===== src/rtl/dram_ctrl.sv =====
`default_nettype none
// ============================================================================
// Module   : dram_ctrl
// Purpose  : Sequential controller for two 64 KB DRAM banks behind the
//            mmu8722. Multiplexes the translated address onto ma, times the
//            RAS/CAS/WE strobes for single accesses and interleaves periodic
//            RAS-only refresh, with refresh taking priority over CPU access.
// Ports    : clk      - system clock, rising edge
//            reset_n  - asynchronous active-low reset
//            req      - single-cycle access request (taken when busy=0)
//            rw       - 1=read, 0=write (sampled with req)
//            ta       - translated address (sampled with req)
//            bank     - bank select, 0->cas0_n, 1->cas1_n (sampled with req)
//            ma       - multiplexed DRAM address
//            ras_n    - row strobe, shared by both banks
//            cas0_n   - column strobe, bank 0
//            cas1_n   - column strobe, bank 1
//            we_n     - DRAM write enable
//            busy     - controller not accepting requests
//            done     - one-cycle pulse, access complete / read data valid
// Revision : 1.0 - initial release
// ============================================================================
module dram_ctrl #(
    parameter int REFRESH_INTERVAL = 124,
    parameter int TRP              = 2
) (
    input  logic        clk,
    input  logic        reset_n,
    input  logic        req,
    input  logic        rw,
    input  logic [15:0] ta,
    input  logic        bank,
    output logic [7:0]  ma,
    output logic        ras_n,
    output logic        cas0_n,
    output logic        cas1_n,
    output logic        we_n,
    output logic        busy,
    output logic        done
);

    localparam int TW = (REFRESH_INTERVAL > 2) ? $clog2(REFRESH_INTERVAL) : 1;
    localparam int PW = $clog2(TRP + 1);
    localparam logic [TW-1:0] c_TMR_MAX  = TW'(REFRESH_INTERVAL - 1);
    localparam logic [PW-1:0] c_PRE_LAST = PW'(TRP - 1);

    typedef enum logic [3:0] {
        S_IDLE  = 4'd0,
        S_ROW   = 4'd1,
        S_RAS   = 4'd2,
        S_COL   = 4'd3,
        S_CAS   = 4'd4,
        S_HOLD  = 4'd5,
        S_PRE   = 4'd6,
        S_RROW  = 4'd7,
        S_RRAS  = 4'd8,
        S_RRAS2 = 4'd9
    } state_t;

    state_t          r_state;
    state_t          w_state_nxt;
    logic [TW-1:0]   r_tmr;
    logic            r_ref_pending;
    logic            r_req_pending;
    logic [15:0]     r_ta;
    logic            r_rw;
    logic            r_bank;
    logic [7:0]      r_row;
    logic [PW-1:0]   r_pre_cnt;

    logic            w_tmr_fire;
    logic            w_accept;
    logic            w_ref_want;
    logic            w_req_want;
    logic            w_pre_last;
    logic [7:0]      w_ta_lo;
    logic            w_ref_pending_nxt;
    logic            w_req_pending_nxt;
    logic [PW-1:0]   w_pre_cnt_nxt;
    logic [7:0]      w_ma_nxt;
    logic            w_ras_n_nxt;
    logic            w_cas0_n_nxt;
    logic            w_cas1_n_nxt;
    logic            w_we_n_nxt;
    logic            w_busy_nxt;
    logic            w_done_nxt;
    logic            w_cas_act;
    logic            w_we_act;

    // Next-state and next-output logic. Every output is registered, so the
    // values below are what the outputs become at the coming edge.
    always_comb begin
        w_tmr_fire = (r_tmr == c_TMR_MAX);
        w_accept   = req & ~busy;
        // A timer wrap on this very edge counts as a pending refresh, so a
        // request accepted at the same edge is held behind that refresh.
        w_ref_want = r_ref_pending | w_tmr_fire;
        w_req_want = r_req_pending | w_accept;
        w_pre_last = (r_pre_cnt == c_PRE_LAST);
        // The row byte must be driven on the acceptance edge itself, before
        // the latched copy exists.
        w_ta_lo    = w_accept ? ta[7:0] : r_ta[7:0];

        w_state_nxt = r_state;
        case (r_state)
            S_IDLE: begin
                if (w_ref_want)      w_state_nxt = S_RROW;
                else if (w_req_want) w_state_nxt = S_ROW;
            end
            S_ROW:   w_state_nxt = S_RAS;
            S_RAS:   w_state_nxt = S_COL;
            S_COL:   w_state_nxt = S_CAS;
            S_CAS:   w_state_nxt = S_HOLD;
            S_HOLD:  w_state_nxt = S_PRE;
            S_PRE: begin
                // Arbitrate directly out of precharge so a held request
                // starts without an extra idle cycle.
                if (w_pre_last) begin
                    if (w_ref_want)      w_state_nxt = S_RROW;
                    else if (w_req_want) w_state_nxt = S_ROW;
                    else                 w_state_nxt = S_IDLE;
                end
            end
            S_RROW:  w_state_nxt = S_RRAS;
            S_RRAS:  w_state_nxt = S_RRAS2;
            S_RRAS2: w_state_nxt = S_PRE;
            default: w_state_nxt = S_IDLE;
        endcase

        w_ref_pending_nxt = w_ref_want;
        if (w_state_nxt == S_RROW) w_ref_pending_nxt = 1'b0;

        w_req_pending_nxt = w_req_want;
        if ((r_state == S_HOLD) && (w_state_nxt == S_PRE)) w_req_pending_nxt = 1'b0;

        w_pre_cnt_nxt = '0;
        if ((r_state == S_PRE) && (w_state_nxt == S_PRE)) w_pre_cnt_nxt = r_pre_cnt + PW'(1);

        w_ma_nxt = ma;
        case (w_state_nxt)
            S_ROW:   w_ma_nxt = w_ta_lo;
            S_COL:   w_ma_nxt = r_ta[15:8];
            S_RROW:  w_ma_nxt = r_row;
            default: w_ma_nxt = ma;
        endcase

        w_ras_n_nxt = 1'b1;
        case (w_state_nxt)
            S_RAS, S_COL, S_CAS, S_HOLD, S_RRAS, S_RRAS2: w_ras_n_nxt = 1'b0;
            default:                                      w_ras_n_nxt = 1'b1;
        endcase

        w_cas_act    = (w_state_nxt == S_CAS) || (w_state_nxt == S_HOLD);
        w_we_act     = (w_state_nxt == S_COL) || w_cas_act;
        w_cas0_n_nxt = ~(w_cas_act & ~r_bank);
        w_cas1_n_nxt = ~(w_cas_act &  r_bank);
        w_we_n_nxt   = ~(w_we_act & ~r_rw);

        w_done_nxt = (r_state == S_HOLD);
        w_busy_nxt = (w_state_nxt != S_IDLE) | w_ref_pending_nxt | w_req_pending_nxt;
    end

    always_ff @(posedge clk or negedge reset_n) begin
        if (!reset_n) begin
            r_state       <= S_IDLE;
            r_tmr         <= '0;
            r_ref_pending <= 1'b0;
            r_req_pending <= 1'b0;
            r_ta          <= '0;
            r_rw          <= 1'b1;
            r_bank        <= 1'b0;
            r_row         <= 8'h00;
            r_pre_cnt     <= '0;
            ma            <= 8'h00;
            ras_n         <= 1'b1;
            cas0_n        <= 1'b1;
            cas1_n        <= 1'b1;
            we_n          <= 1'b1;
            busy          <= 1'b0;
            done          <= 1'b0;
        end else begin
            r_state       <= w_state_nxt;
            r_tmr         <= w_tmr_fire ? '0 : r_tmr + TW'(1);
            r_ref_pending <= w_ref_pending_nxt;
            r_req_pending <= w_req_pending_nxt;
            if (w_accept) begin
                r_ta   <= ta;
                r_rw   <= rw;
                r_bank <= bank;
            end
            if (r_state == S_RRAS2) r_row <= r_row + 8'd1;
            r_pre_cnt     <= w_pre_cnt_nxt;
            ma            <= w_ma_nxt;
            ras_n         <= w_ras_n_nxt;
            cas0_n        <= w_cas0_n_nxt;
            cas1_n        <= w_cas1_n_nxt;
            we_n          <= w_we_n_nxt;
            busy          <= w_busy_nxt;
            done          <= w_done_nxt;
        end
    end

endmodule
`default_nettype wire


===== config.mk =====
export PLATFORM = ihp-sg13g2
export DESIGN_NAME = dram_ctrl
export DESIGN_NICKNAME = d
export VERILOG_FILES = /design/src/rtl/dram_ctrl.sv
export SDC_FILE = /design/constraint.sdc
export NUM_CORES = 1
export LEC_CHECK = 0
export CAP_MARGIN = 20
export CORE_UTILIZATION = 55
export CTS_CLUSTER_DIAMETER = 200
export DETAILED_ROUTE_END_ITERATION = 10
export DONT_BUFFER_PORTS = 1
export PLACE_DENSITY = 0.84
export SKIP_CTS_REPAIR_TIMING = 1
export SYNTH_ARGS = -nofsm -noshare
export SYNTH_HDL_FRONTEND = slang
export SYNTH_SLANG_ARGS = --single-unit

===== constraint.sdc =====
create_clock -name clk -period 2 [get_ports clk]
set_input_delay 0.4 -clock clk [delete_from_list [all_inputs] [get_ports clk]]
set_output_delay 0.4 -clock clk [all_outputs]
set_load 0.05 [all_outputs]

==> impl_metrics.tcl, run 1 <==
set metrics [dict create \
    end_kind "flip-flop" \
    ys.flop_type "dfrbpq_1" \
    num_rows 24 \
    startpoint "r_tmr[3]$_DFF_PN0_" \
    cts.clk_slew.worst_paths_ns 0.05 \
    tns_ns 0 \
    slowest_delay_ns 0.30 \
    grt_pass1_vias 1808 \
    synth_cells 258 \
    synthMostInstantiatedCell "dfrbpq_1" \
    maxCapViolCount 0 \
    cts_buffers 9 \
    leakagePower_nw 248.6 \
    r2r-start "r_tmr[3]$_DFF_PN0_" \
    synth-warning-count 1 \
    vias 1822 \
    dr.pass1.iters 4 \
    synth.yosys.seq_area_share_pct 55.19 \
    holdCritPathClass "primary input to flip-flop" \
    criticalPathCategory "flip-flop to flip-flop" \
    critPathMaxFanout 8 \
    period_needed_ns 1.517 \
    track_usage_pct 6.174 \
    gp_congestion 0.4549 \
    post-route-period-util_pct 75.83 \
    yosysTopAreaCell "dfrbpq_1" \
    grt_setup_unrepaired "false" \
    area_growth_pct 0.4831 \
    drive_gt1_share_pct 5.556 \
    synth_common_cells "55 x dfrbpq_1, 21 x inv_1, 21 x o21ai_1" \
    required_ns 2.10 \
    worstHoldStart "rw" \
    crit_top_cell "o21ai_1" \
    dieArea_um2 16700 \
    synthTopCellsByArea "dfrbpq_1 55%, mux2_1 5.9%, o21ai_1 3.9%" \
    metal3RoutedLength_um 3284 \
    cts_htree_levels 3 \
    worstPathCellList "nand4_1 -> o21ai_1 -> o21ai_1 -> buf_1 -> a221oi_1 -> a22oi_1" \
    syn_area_um2 4883 \
    core_um2 8491 \
    antenna_found_initial 0 \
    ys_types 32 \
    worst_pin_slew_ns 0.3648 \
    die_h_um 129.2 \
    wl_per_cell_um 26.34 \
    wl_metal4_um 219 \
    antenna_cells 0 \
    ios 35 \
    well_tap_count 0 \
    vdd_ir_drop_max_mv 6.670 \
    drtAntennaViolNets 0 \
    routed_wl_um 7112 \
    drv_fanout 0 \
    port_buffers 0 \
    slew_viol_final 0 \
    setup_viol 0 \
    route.detailed.drc 0 \
    syn_area_per_cell_um2 18.92 \
    cpMaxStageDelayCell "o21ai_1" \
    cts.sinks 55 \
    yosysTopAreaCellShare_pct 55.19 \
    start_util_pct 57.50 \
    overflow 0 \
    chipWidth_um 129.2 \
    wl_metal2_um 3608 \
    relSlewSlack_pct 85.45 \
    hpwl_um 5316 \
    max_freq_ghz 0.6593 \
    p_total_w 0.003841 \
    synthesis.nets 279 \
    cts_tree "built" \
    startpoint_type "flip-flop" \
    grt_first_pass_wirelength_um 11220 \
    ys_seq_elements 55 \
    power.density_nw_per_um2 783.0 \
    nets 292 \
    drtIter0Drc 107 \
    cts_buffer_depth 2 \
    grt_max_degree 56 \
    root_buffer "buf_4" \
    status "finished, final reports clean" \
    finClkSkew_ns 0.003852 \
    hold_viol_final 0 \
    insertion_delay_ns 0.23 \
    arrival_ns 1.62 \
    avgViaCountPerCell 6.748 \
]
-- layer usage --
layer / share of wire, % / global-route usage [%] / vias to the layer above
Metal5: 0 / 0 / -
Metal4: 3.1 / 0.02860 / 0
Metal3: 46 / 9.735 / 48
Metal2: 51 / 15.61 / 822
Metal1: - / - / 952
-- sequential cells by signal (all words and copies together), names as in the netlist --
signal         cells
r_ta              16
r_bank             1
r_state            4
cas1_n             1
r_req_pending      1
we_n               1
r_ref_pending      1
r_pre_cnt          2
busy               1
r_row              8
r_rw               1
r_tmr              7
done               1
cas0_n             1
ras_n              1
ma                 8
-- cell usage in the layout (no fill, tap or decap), types with 5 or more instances in the layout --
| cell | instances |
|---|---|
| nor2_1 | 11 |
| xor2_1 | 7 |
| nor3_1 | 6 |
| buf_1 | 18 |
| o21ai_1 | 21 |
| buf_4 | 9 |
| mux2_1 | 16 |
| dfrbpq_1 | 55 |
| nand2b_1 | 16 |
| a22oi_1 | 11 |
| and2_1 | 5 |
| nand3_1 | 10 |
| xnor2_1 | 5 |
| nor2b_1 | 14 |
| nand2_1 | 11 |
| a21oi_1 | 6 |
| a221oi_1 | 10 |
| inv_1 | 22 |
-- per-stage QoR --
stage | hold WS (ns) | worst slack [ns] | cell area (µm²) | utilization, % | std cells
global placement | 0.2438 | 0.5003 | 4770 | 56.18 | 260
finish | 0.2365 | 0.4833 | 4906 | 57.78 | 270
global route | 0.2131 | 0.2800 | 4906 | 57.78 | 270
detailed placement | 0.2512 | 0.4533 | 4770 | 56.18 | 260
CTS | 0.2279 | 0.4583 | 4906 | 57.78 | 270
floorplan | 0.2353 | 0.7017 | 4883 | - | 258
-- cell type report --
cell class,count,area [µm²]
clock buffer,9,130.6
multi-input combinational,166,1831
inverter,21,114.3
clock inverter,1,5.443
sequential,55,2694
fill,438,3585
timing repair buffer,18,130.6
-- worst max-delay path: cells and delay by family, from the launching register on --
family / cells / cell delay (ns)
buffers and inverters: 1 / 0.17
AND/OR/NAND/NOR: 1 / 0.24
flip-flops: 1 / 0.25
AO/OA/AOI/OAI: 4 / 0.73
-- worst paths after layout --
path                       slack [ns]  depth (start not counted)                  to
hold / removal                   0.24                          1    r_rw$_DFFE_PN1P_
setup / recovery                 0.48                          6   ma[2]$_DFFE_PN0P_
min in group asynchronous        0.27                          0   ma[5]$_DFFE_PN0P_
hold reg to reg                  0.26                          1    cas0_n$_DFF_PN1_
setup reg to reg                 0.48                          6   ma[2]$_DFFE_PN0P_
max in group asynchronous        1.70                          0  r_tmr[6]$_DFF_PN0_
-- power breakdown --
group / switching, W / internal, W
registers: 0.000290 / 0.00201
logic: 0.000664 / 0.000491
clock network: 0.000214 / 0.000167
total: 0.00117 / 0.00267
-- logic make-up after synthesis --
kind of cell           after synthesis  synth area share (%)
XOR/XNOR                            12                 3.568
flip-flops                          55                 55.19
AND/OR/NAND/NOR                     88                 17.02
AO/OA/AOI/OAI                       50                 10.95
buffers and inverters               37                 7.321
multiplexers                        16                 5.946
Note: power is estimated with default switching activity, not from simulation.
==> run 2, diff against run 1 <==
- clock period: 2 -> 1.4 ns (I/O delays scaled with it)
==> run 2 against run 1 <==
Power rose by 44%. Sequential share of layout area is 1.0 points lower. Fmax up 17%. Combinational power is 45% higher. Utilization rose by 1.2 points. Largest power group unchanged.
==> impl_metrics.tcl, run 2 (same netlist as run 1, synthesis figures left out) <==
set metrics [dict create \
    worst_slack_ns 0.1023 \
    num_rows 24 \
    critPathMaxFanout 8 \
    core_um2 8491 \
    criticalPathCategory "flip-flop to flip-flop" \
    final_common_cell "dfrbpq_1" \
    hold_viol_final 0 \
    slew_viol_final 0 \
    status "finished, final reports clean" \
    switching_power_w 0.001675 \
    routed_wl_um 7152 \
    grt_first_pass_wirelength_um 11510 \
    relSlewSlack_pct 86.40 \
    insertion_delay_ns 0.23 \
    drv_fanout 0 \
    finClkSkew_ns 0.004488 \
    well_tap_count 0 \
    antenna_cells 0 \
    cts_buffers 9 \
    min_path_cells 1 \
    antenna_found_initial 0 \
    reg_top3 "r_ta: 16 flops, ma: 8 flops, r_row: 8 flops" \
    period_needed_ns 1.298 \
    ios 35 \
    cts_htree_levels 3 \
    start_util_pct 57.50 \
    grt_pass1_vias 1893 \
    dieArea_um2 16700 \
    maxCapViolCount 0 \
    pwr-share-seq_pct 59.9 \
    overflow 0 \
    largest_register "r_ta" \
    drive_gt1_share_pct 7.857 \
    arrival_ns 1.40 \
    chipWidth_um 129.2 \
    avgViaCountPerCell 6.436 \
    pre_cts_ws_ns 0.05912 \
    largest_reg_flops 16 \
    power.density_nw_per_um2 1106 \
    hpwl_um 5339 \
    slowest_delay_ns 0.32 \
    required_ns 1.50 \
    vdd_ir_drop_max_mv 5.811 \
    holdWs_ns 0.1200 \
    r2r-start "r_state[1]$_DFF_PN0_" \
    worst_pin_slew_ns 0.3410 \
    route.detailed.drc 0 \
    cts.sinks 55 \
    wl_metal4_um 137 \
    port_buffers 0 \
    dr.pass1.iters 4 \
    wl_per_cell_um 25.54 \
    wl_metal2_um 3885 \
    root_buffer "buf_4" \
    startpoint_type "flip-flop" \
    holdCritPathClass "primary input to flip-flop" \
    power_frac_comb_pct 30.2 \
    worstHoldStart "rw" \
    cpMaxStageDelayCell "or4_2" \
    max_freq_ghz 0.7706 \
    area_growth_pct 2.527 \
    die_h_um 129.2 \
    switching_share_pct 30.27 \
    final_cell_mix "53 x dfrbpq_1, 23 x buf_1, 22 x inv_1" \
    r2r_cells 6 \
    cts_buffer_depth 2 \
    post-route-period-util_pct 92.70 \
    cp_num_buf_inv 1 \
    worstPathCellList "buf_1 -> nor2b_1 -> and2_1 -> or4_2 -> a221oi_1 -> a22oi_1" \
    timing.rr.end "ma[4]$_DFFE_PN0P_" \
    drtIter0Drc 136 \
    leakagePower_nw 246.0 \
    rrSetupSlack_ns 0.10 \
    cts.clk_slew.worst_paths_ns 0.05 \
    nets 302 \
    hold_end "r_rw$_DFFE_PN1P_" \
    setup_viol 0 \
    drtAntennaViolNets 0 \
    internal-power_w 0.003859 \
    topRoutingLayerUsed "Metal4" \
    crit_family "simple AND/OR/NAND/NOR gates" \
    gp_congestion 0.4543 \
    metal3RoutedLength_um 3128 \
    grt_max_degree 56 \
    track_usage_pct 6.237 \
    vias 1802 \
    clockPowerShare_pct 9.9 \
    cts_tree "built" \
    end_kind "flip-flop" \
]
-- run 2: changes by cell type in the layout (fill, tap and decap cells not counted) --
cell	change
dfrbpq_2	+2
buf_8	+1
dfrbpq_1	-2
buf_1	+5
buf_2	+4
-- run 2: metal layers --
metal	track usage (%)	up-vias
Metal1	-	972
Metal2	15.99	799
Metal3	9.691	31
Metal4	0	0
Metal5	0	-
-- run 2: power by group through the flow --
stage / clock, W / sequential, W / combinational, W
floorplan: 0 / 0.00324 / 0.00158
global placement: 0 / 0.00334 / 0.00160
detailed placement: 0 / 0.00335 / 0.00164
CTS: 0.000561 / 0.00332 / 0.00164
global route: 0.000612 / 0.00337 / 0.00186
finish: 0.000547 / 0.00332 / 0.00167
-- run 2: how the worst max path moves through the flow --
stage | end | startpoint | slack, ns | cells past startpoint
after floorplan | busy$_DFF_PN0_ | busy$_DFF_PN0_ | 0.18 | 6
after global placement | ma[6]$_DFFE_PN0P_ | r_state[1]$_DFF_PN0_ | 0.13 | 6
after detailed placement | ma[4]$_DFFE_PN0P_ | r_state[2]$_DFF_PN0_ | 0.06 | 7
after CTS | ma[4]$_DFFE_PN0P_ | r_state[2]$_DFF_PN0_ | 0.06 | 7
after global routing | ma[4]$_DFFE_PN0P_ | r_state[1]$_DFF_PN0_ | -0.006 | 6
final | ma[4]$_DFFE_PN0P_ | r_state[1]$_DFF_PN0_ | 0.10 | 6
-- run 2: worst register-to-register path, delay by kind of cell, from the launching register on --
kind	cells	stage delay (ns)
simple gates	3	0.49
compound gates	2	0.29
flops	1	0.26
buf+inv	1	0.14
-- run 2: per-stage QoR --
step / instances / utilization [%] / power (W) / cell area, µm² / setup TNS, ns
global placement: 268 / 57.09 / 0.004937 / 4848 / 0
finish: 280 / 58.95 / 0.005534 / 5006 / 0
global route: 280 / 58.95 / 0.005843 / 5006 / -0.006348
CTS: 278 / 58.70 / 0.005528 / 4984 / 0
detailed placement: 268 / 57.09 / 0.004993 / 4848 / 0
floorplan: 258 / - / 0.004821 / 4883 / 0
-- run 2: cell type report --
cell class	count	area (µm²)
Sequential cell	55	2698
Inverter	21	114.3
Fill cell	424	3485
Multi-Input combinational cell	166	1831
Timing Repair Buffer	28	226.8
Clock buffer	9	130.6
Clock inverter	1	5.443
==> run 3, diff against run 2 <==
- CTS_BUF_LIST: unset -> sg13g2_buf_16
- SETUP_SLACK_MARGIN: unset -> 0.2
==> run 3 against run 2 <==
Setup slack gained 0.037 ns. Utilization grew 6.3 points. Global-route usage grew 0.47 points. Largest power group unchanged. Power grew 22%.
==> impl_metrics.tcl, run 3 (same netlist as run 1, synthesis figures left out) <==
set metrics [dict create \
    insertion_delay_ns 0.16 \
    tns_ns 0 \
    dp.cells 270 \
    hpwl_um 5686 \
    die_h_um 129.2 \
    drv_fanout 0 \
    grt_max_degree 56 \
    overflow 0 \
    worstHoldStart "rw" \
    finClkSkew_ns 0.002132 \
    end_kind "flip-flop" \
    route.detailed.drc 0 \
    holdCritPathClass "primary input to flip-flop" \
    hold_viol_final 0 \
    final_common_cell "dfrbpq_1" \
    final_cells 301 \
    timing.rr.end "r_pre_cnt[1]$_DFF_PN0_" \
    slew_viol_final 0 \
    cts_tree "built" \
    well_tap_count 0 \
    worst_pin_slew_ns 0.3210 \
    port_buffers 0 \
    nets 317 \
    drtAntennaViolNets 0 \
    rrSetupSlack_ns 0.14 \
    critPathMaxFanout 8 \
    arrival_ns 1.29 \
    grt_setup_unrepaired "true" \
    largest_register "r_ta" \
    vdd_ir_drop_max_mv 9.307 \
    design_area_um2 5541 \
    max_freq_ghz 0.7930 \
    min_path_cells 1 \
    relSlewSlack_pct 87.20 \
    setup_viol 0 \
    post-route-period-util_pct 90.08 \
    r2r_cells 6 \
    dieArea_um2 16700 \
    avgViaCountPerCell 6.777 \
    postPlaceCellArea_um2 4870 \
    seq_area_um2 2711 \
    antenna_cells 0 \
    startpoint_type "flip-flop" \
    multi_input_area_um2 1851 \
    r2r-start "r_state[1]$_DFF_PN0_" \
    cts.sinks 55 \
    area_growth_pct 13.49 \
    gp_congestion 0.4520 \
    chipWidth_um 129.2 \
    largest_reg_flops 16 \
    antenna_found_initial 0 \
    drtIter0Drc 131 \
    leakagePower_nw 229.6 \
    status "finished, final reports clean" \
    grt_pass1_vias 1875 \
    drive_gt1_share_pct 14.29 \
    start_util_pct 57.50 \
    cts_buffers 9 \
    vias 2040 \
    wl_per_cell_um 27.66 \
    root_buffer "buf_16" \
    cts.clk_slew.worst_paths_ns 0.02 \
    track_usage_pct 6.704 \
    cts_htree_levels 3 \
    num_rows 24 \
    nFillCells 374 \
    maxCapViolCount 0 \
    hold_end "r_rw$_DFFE_PN1P_" \
    criticalPathCategory "flip-flop to flip-flop" \
    final_cell_mix "46 x dfrbpq_1, 28 x inv_1, 27 x buf_1" \
    worst_slack_ns 0.1389 \
    cts_buffer_depth 2 \
    core_um2 8491 \
    ios 35 \
    dr.pass1.iters 4 \
    period_needed_ns 1.261 \
    reg_top3 "r_ta: 16 flops, ma: 8 flops, r_row: 8 flops" \
    grt_first_pass_wirelength_um 12240 \
    power.density_nw_per_um2 1222 \
    pre_cts_ws_ns 0.05618 \
    required_ns 1.43 \
    routed_wl_um 8325 \
]
run 3: area by class of cell:
cell class / count / area share (%)
repair buffers: 43 / 7.564
inverters: 21 / 2.063
clock buffers: 9 / 7.367
clock inverters: 7 / 0.6876
multi-input cells: 166 / 33.40
flip-flops and latches: 55 / 48.92
run 3: routing by layer:
metal   track usage (%)  routed length, µm
Metal3            9.844               3430
Metal5                0                  0
Metal4                0                410
Metal2            17.93               4483
run 3: worst max path at each step:
| stage | to | slack [ns] | startpoint |
|---|---|---|---|
| floorplan | busy$_DFF_PN0_ | 0.23 | req |
| global placement | r_ta[15]$_DFFE_PN0P_ | 0.11 | req |
| detailed placement | r_ta[14]$_DFFE_PN0P_ | 0.06 | req |
| CTS | ma[0]$_DFFE_PN0P_ | 0.07 | r_state[2]$_DFF_PN0_ |
| global route | ma[6]$_DFFE_PN0P_ | 0.07 | r_state[2]$_DFF_PN0_ |
| finish | r_pre_cnt[1]$_DFF_PN0_ | 0.14 | r_state[1]$_DFF_PN0_ |
run 3: through the flow:
stage	utilization (%)	total power, W	hold slack, ns
after CTS	62.61	0.006509	0.1855
after global placement	57.35	0.005030	0.2413
after global routing	65.26	0.007067	0.1974
final	65.26	0.006771	0.1999
after detailed placement	57.35	0.005089	0.2524
after floorplan	-	0.004823	0.2353
run 3: power breakdown:
group	total [W]	switching (W)	internal, W
logic	0.00202	0.00108	0.000940
clock network	0.00139	0.000446	0.000949
registers	0.00336	0.000452	0.00291
total	0.00677	0.00198	0.00479
run 3: critical path, cell delays in order (launching register included):
cell and delay [ns]:
dfrbpq_2 0.22, xor2_1 0.12, or4_1 0.17, o21ai_1 0.21, buf_1 0.12, nand3_1 0.16, a21oi_1 0.11
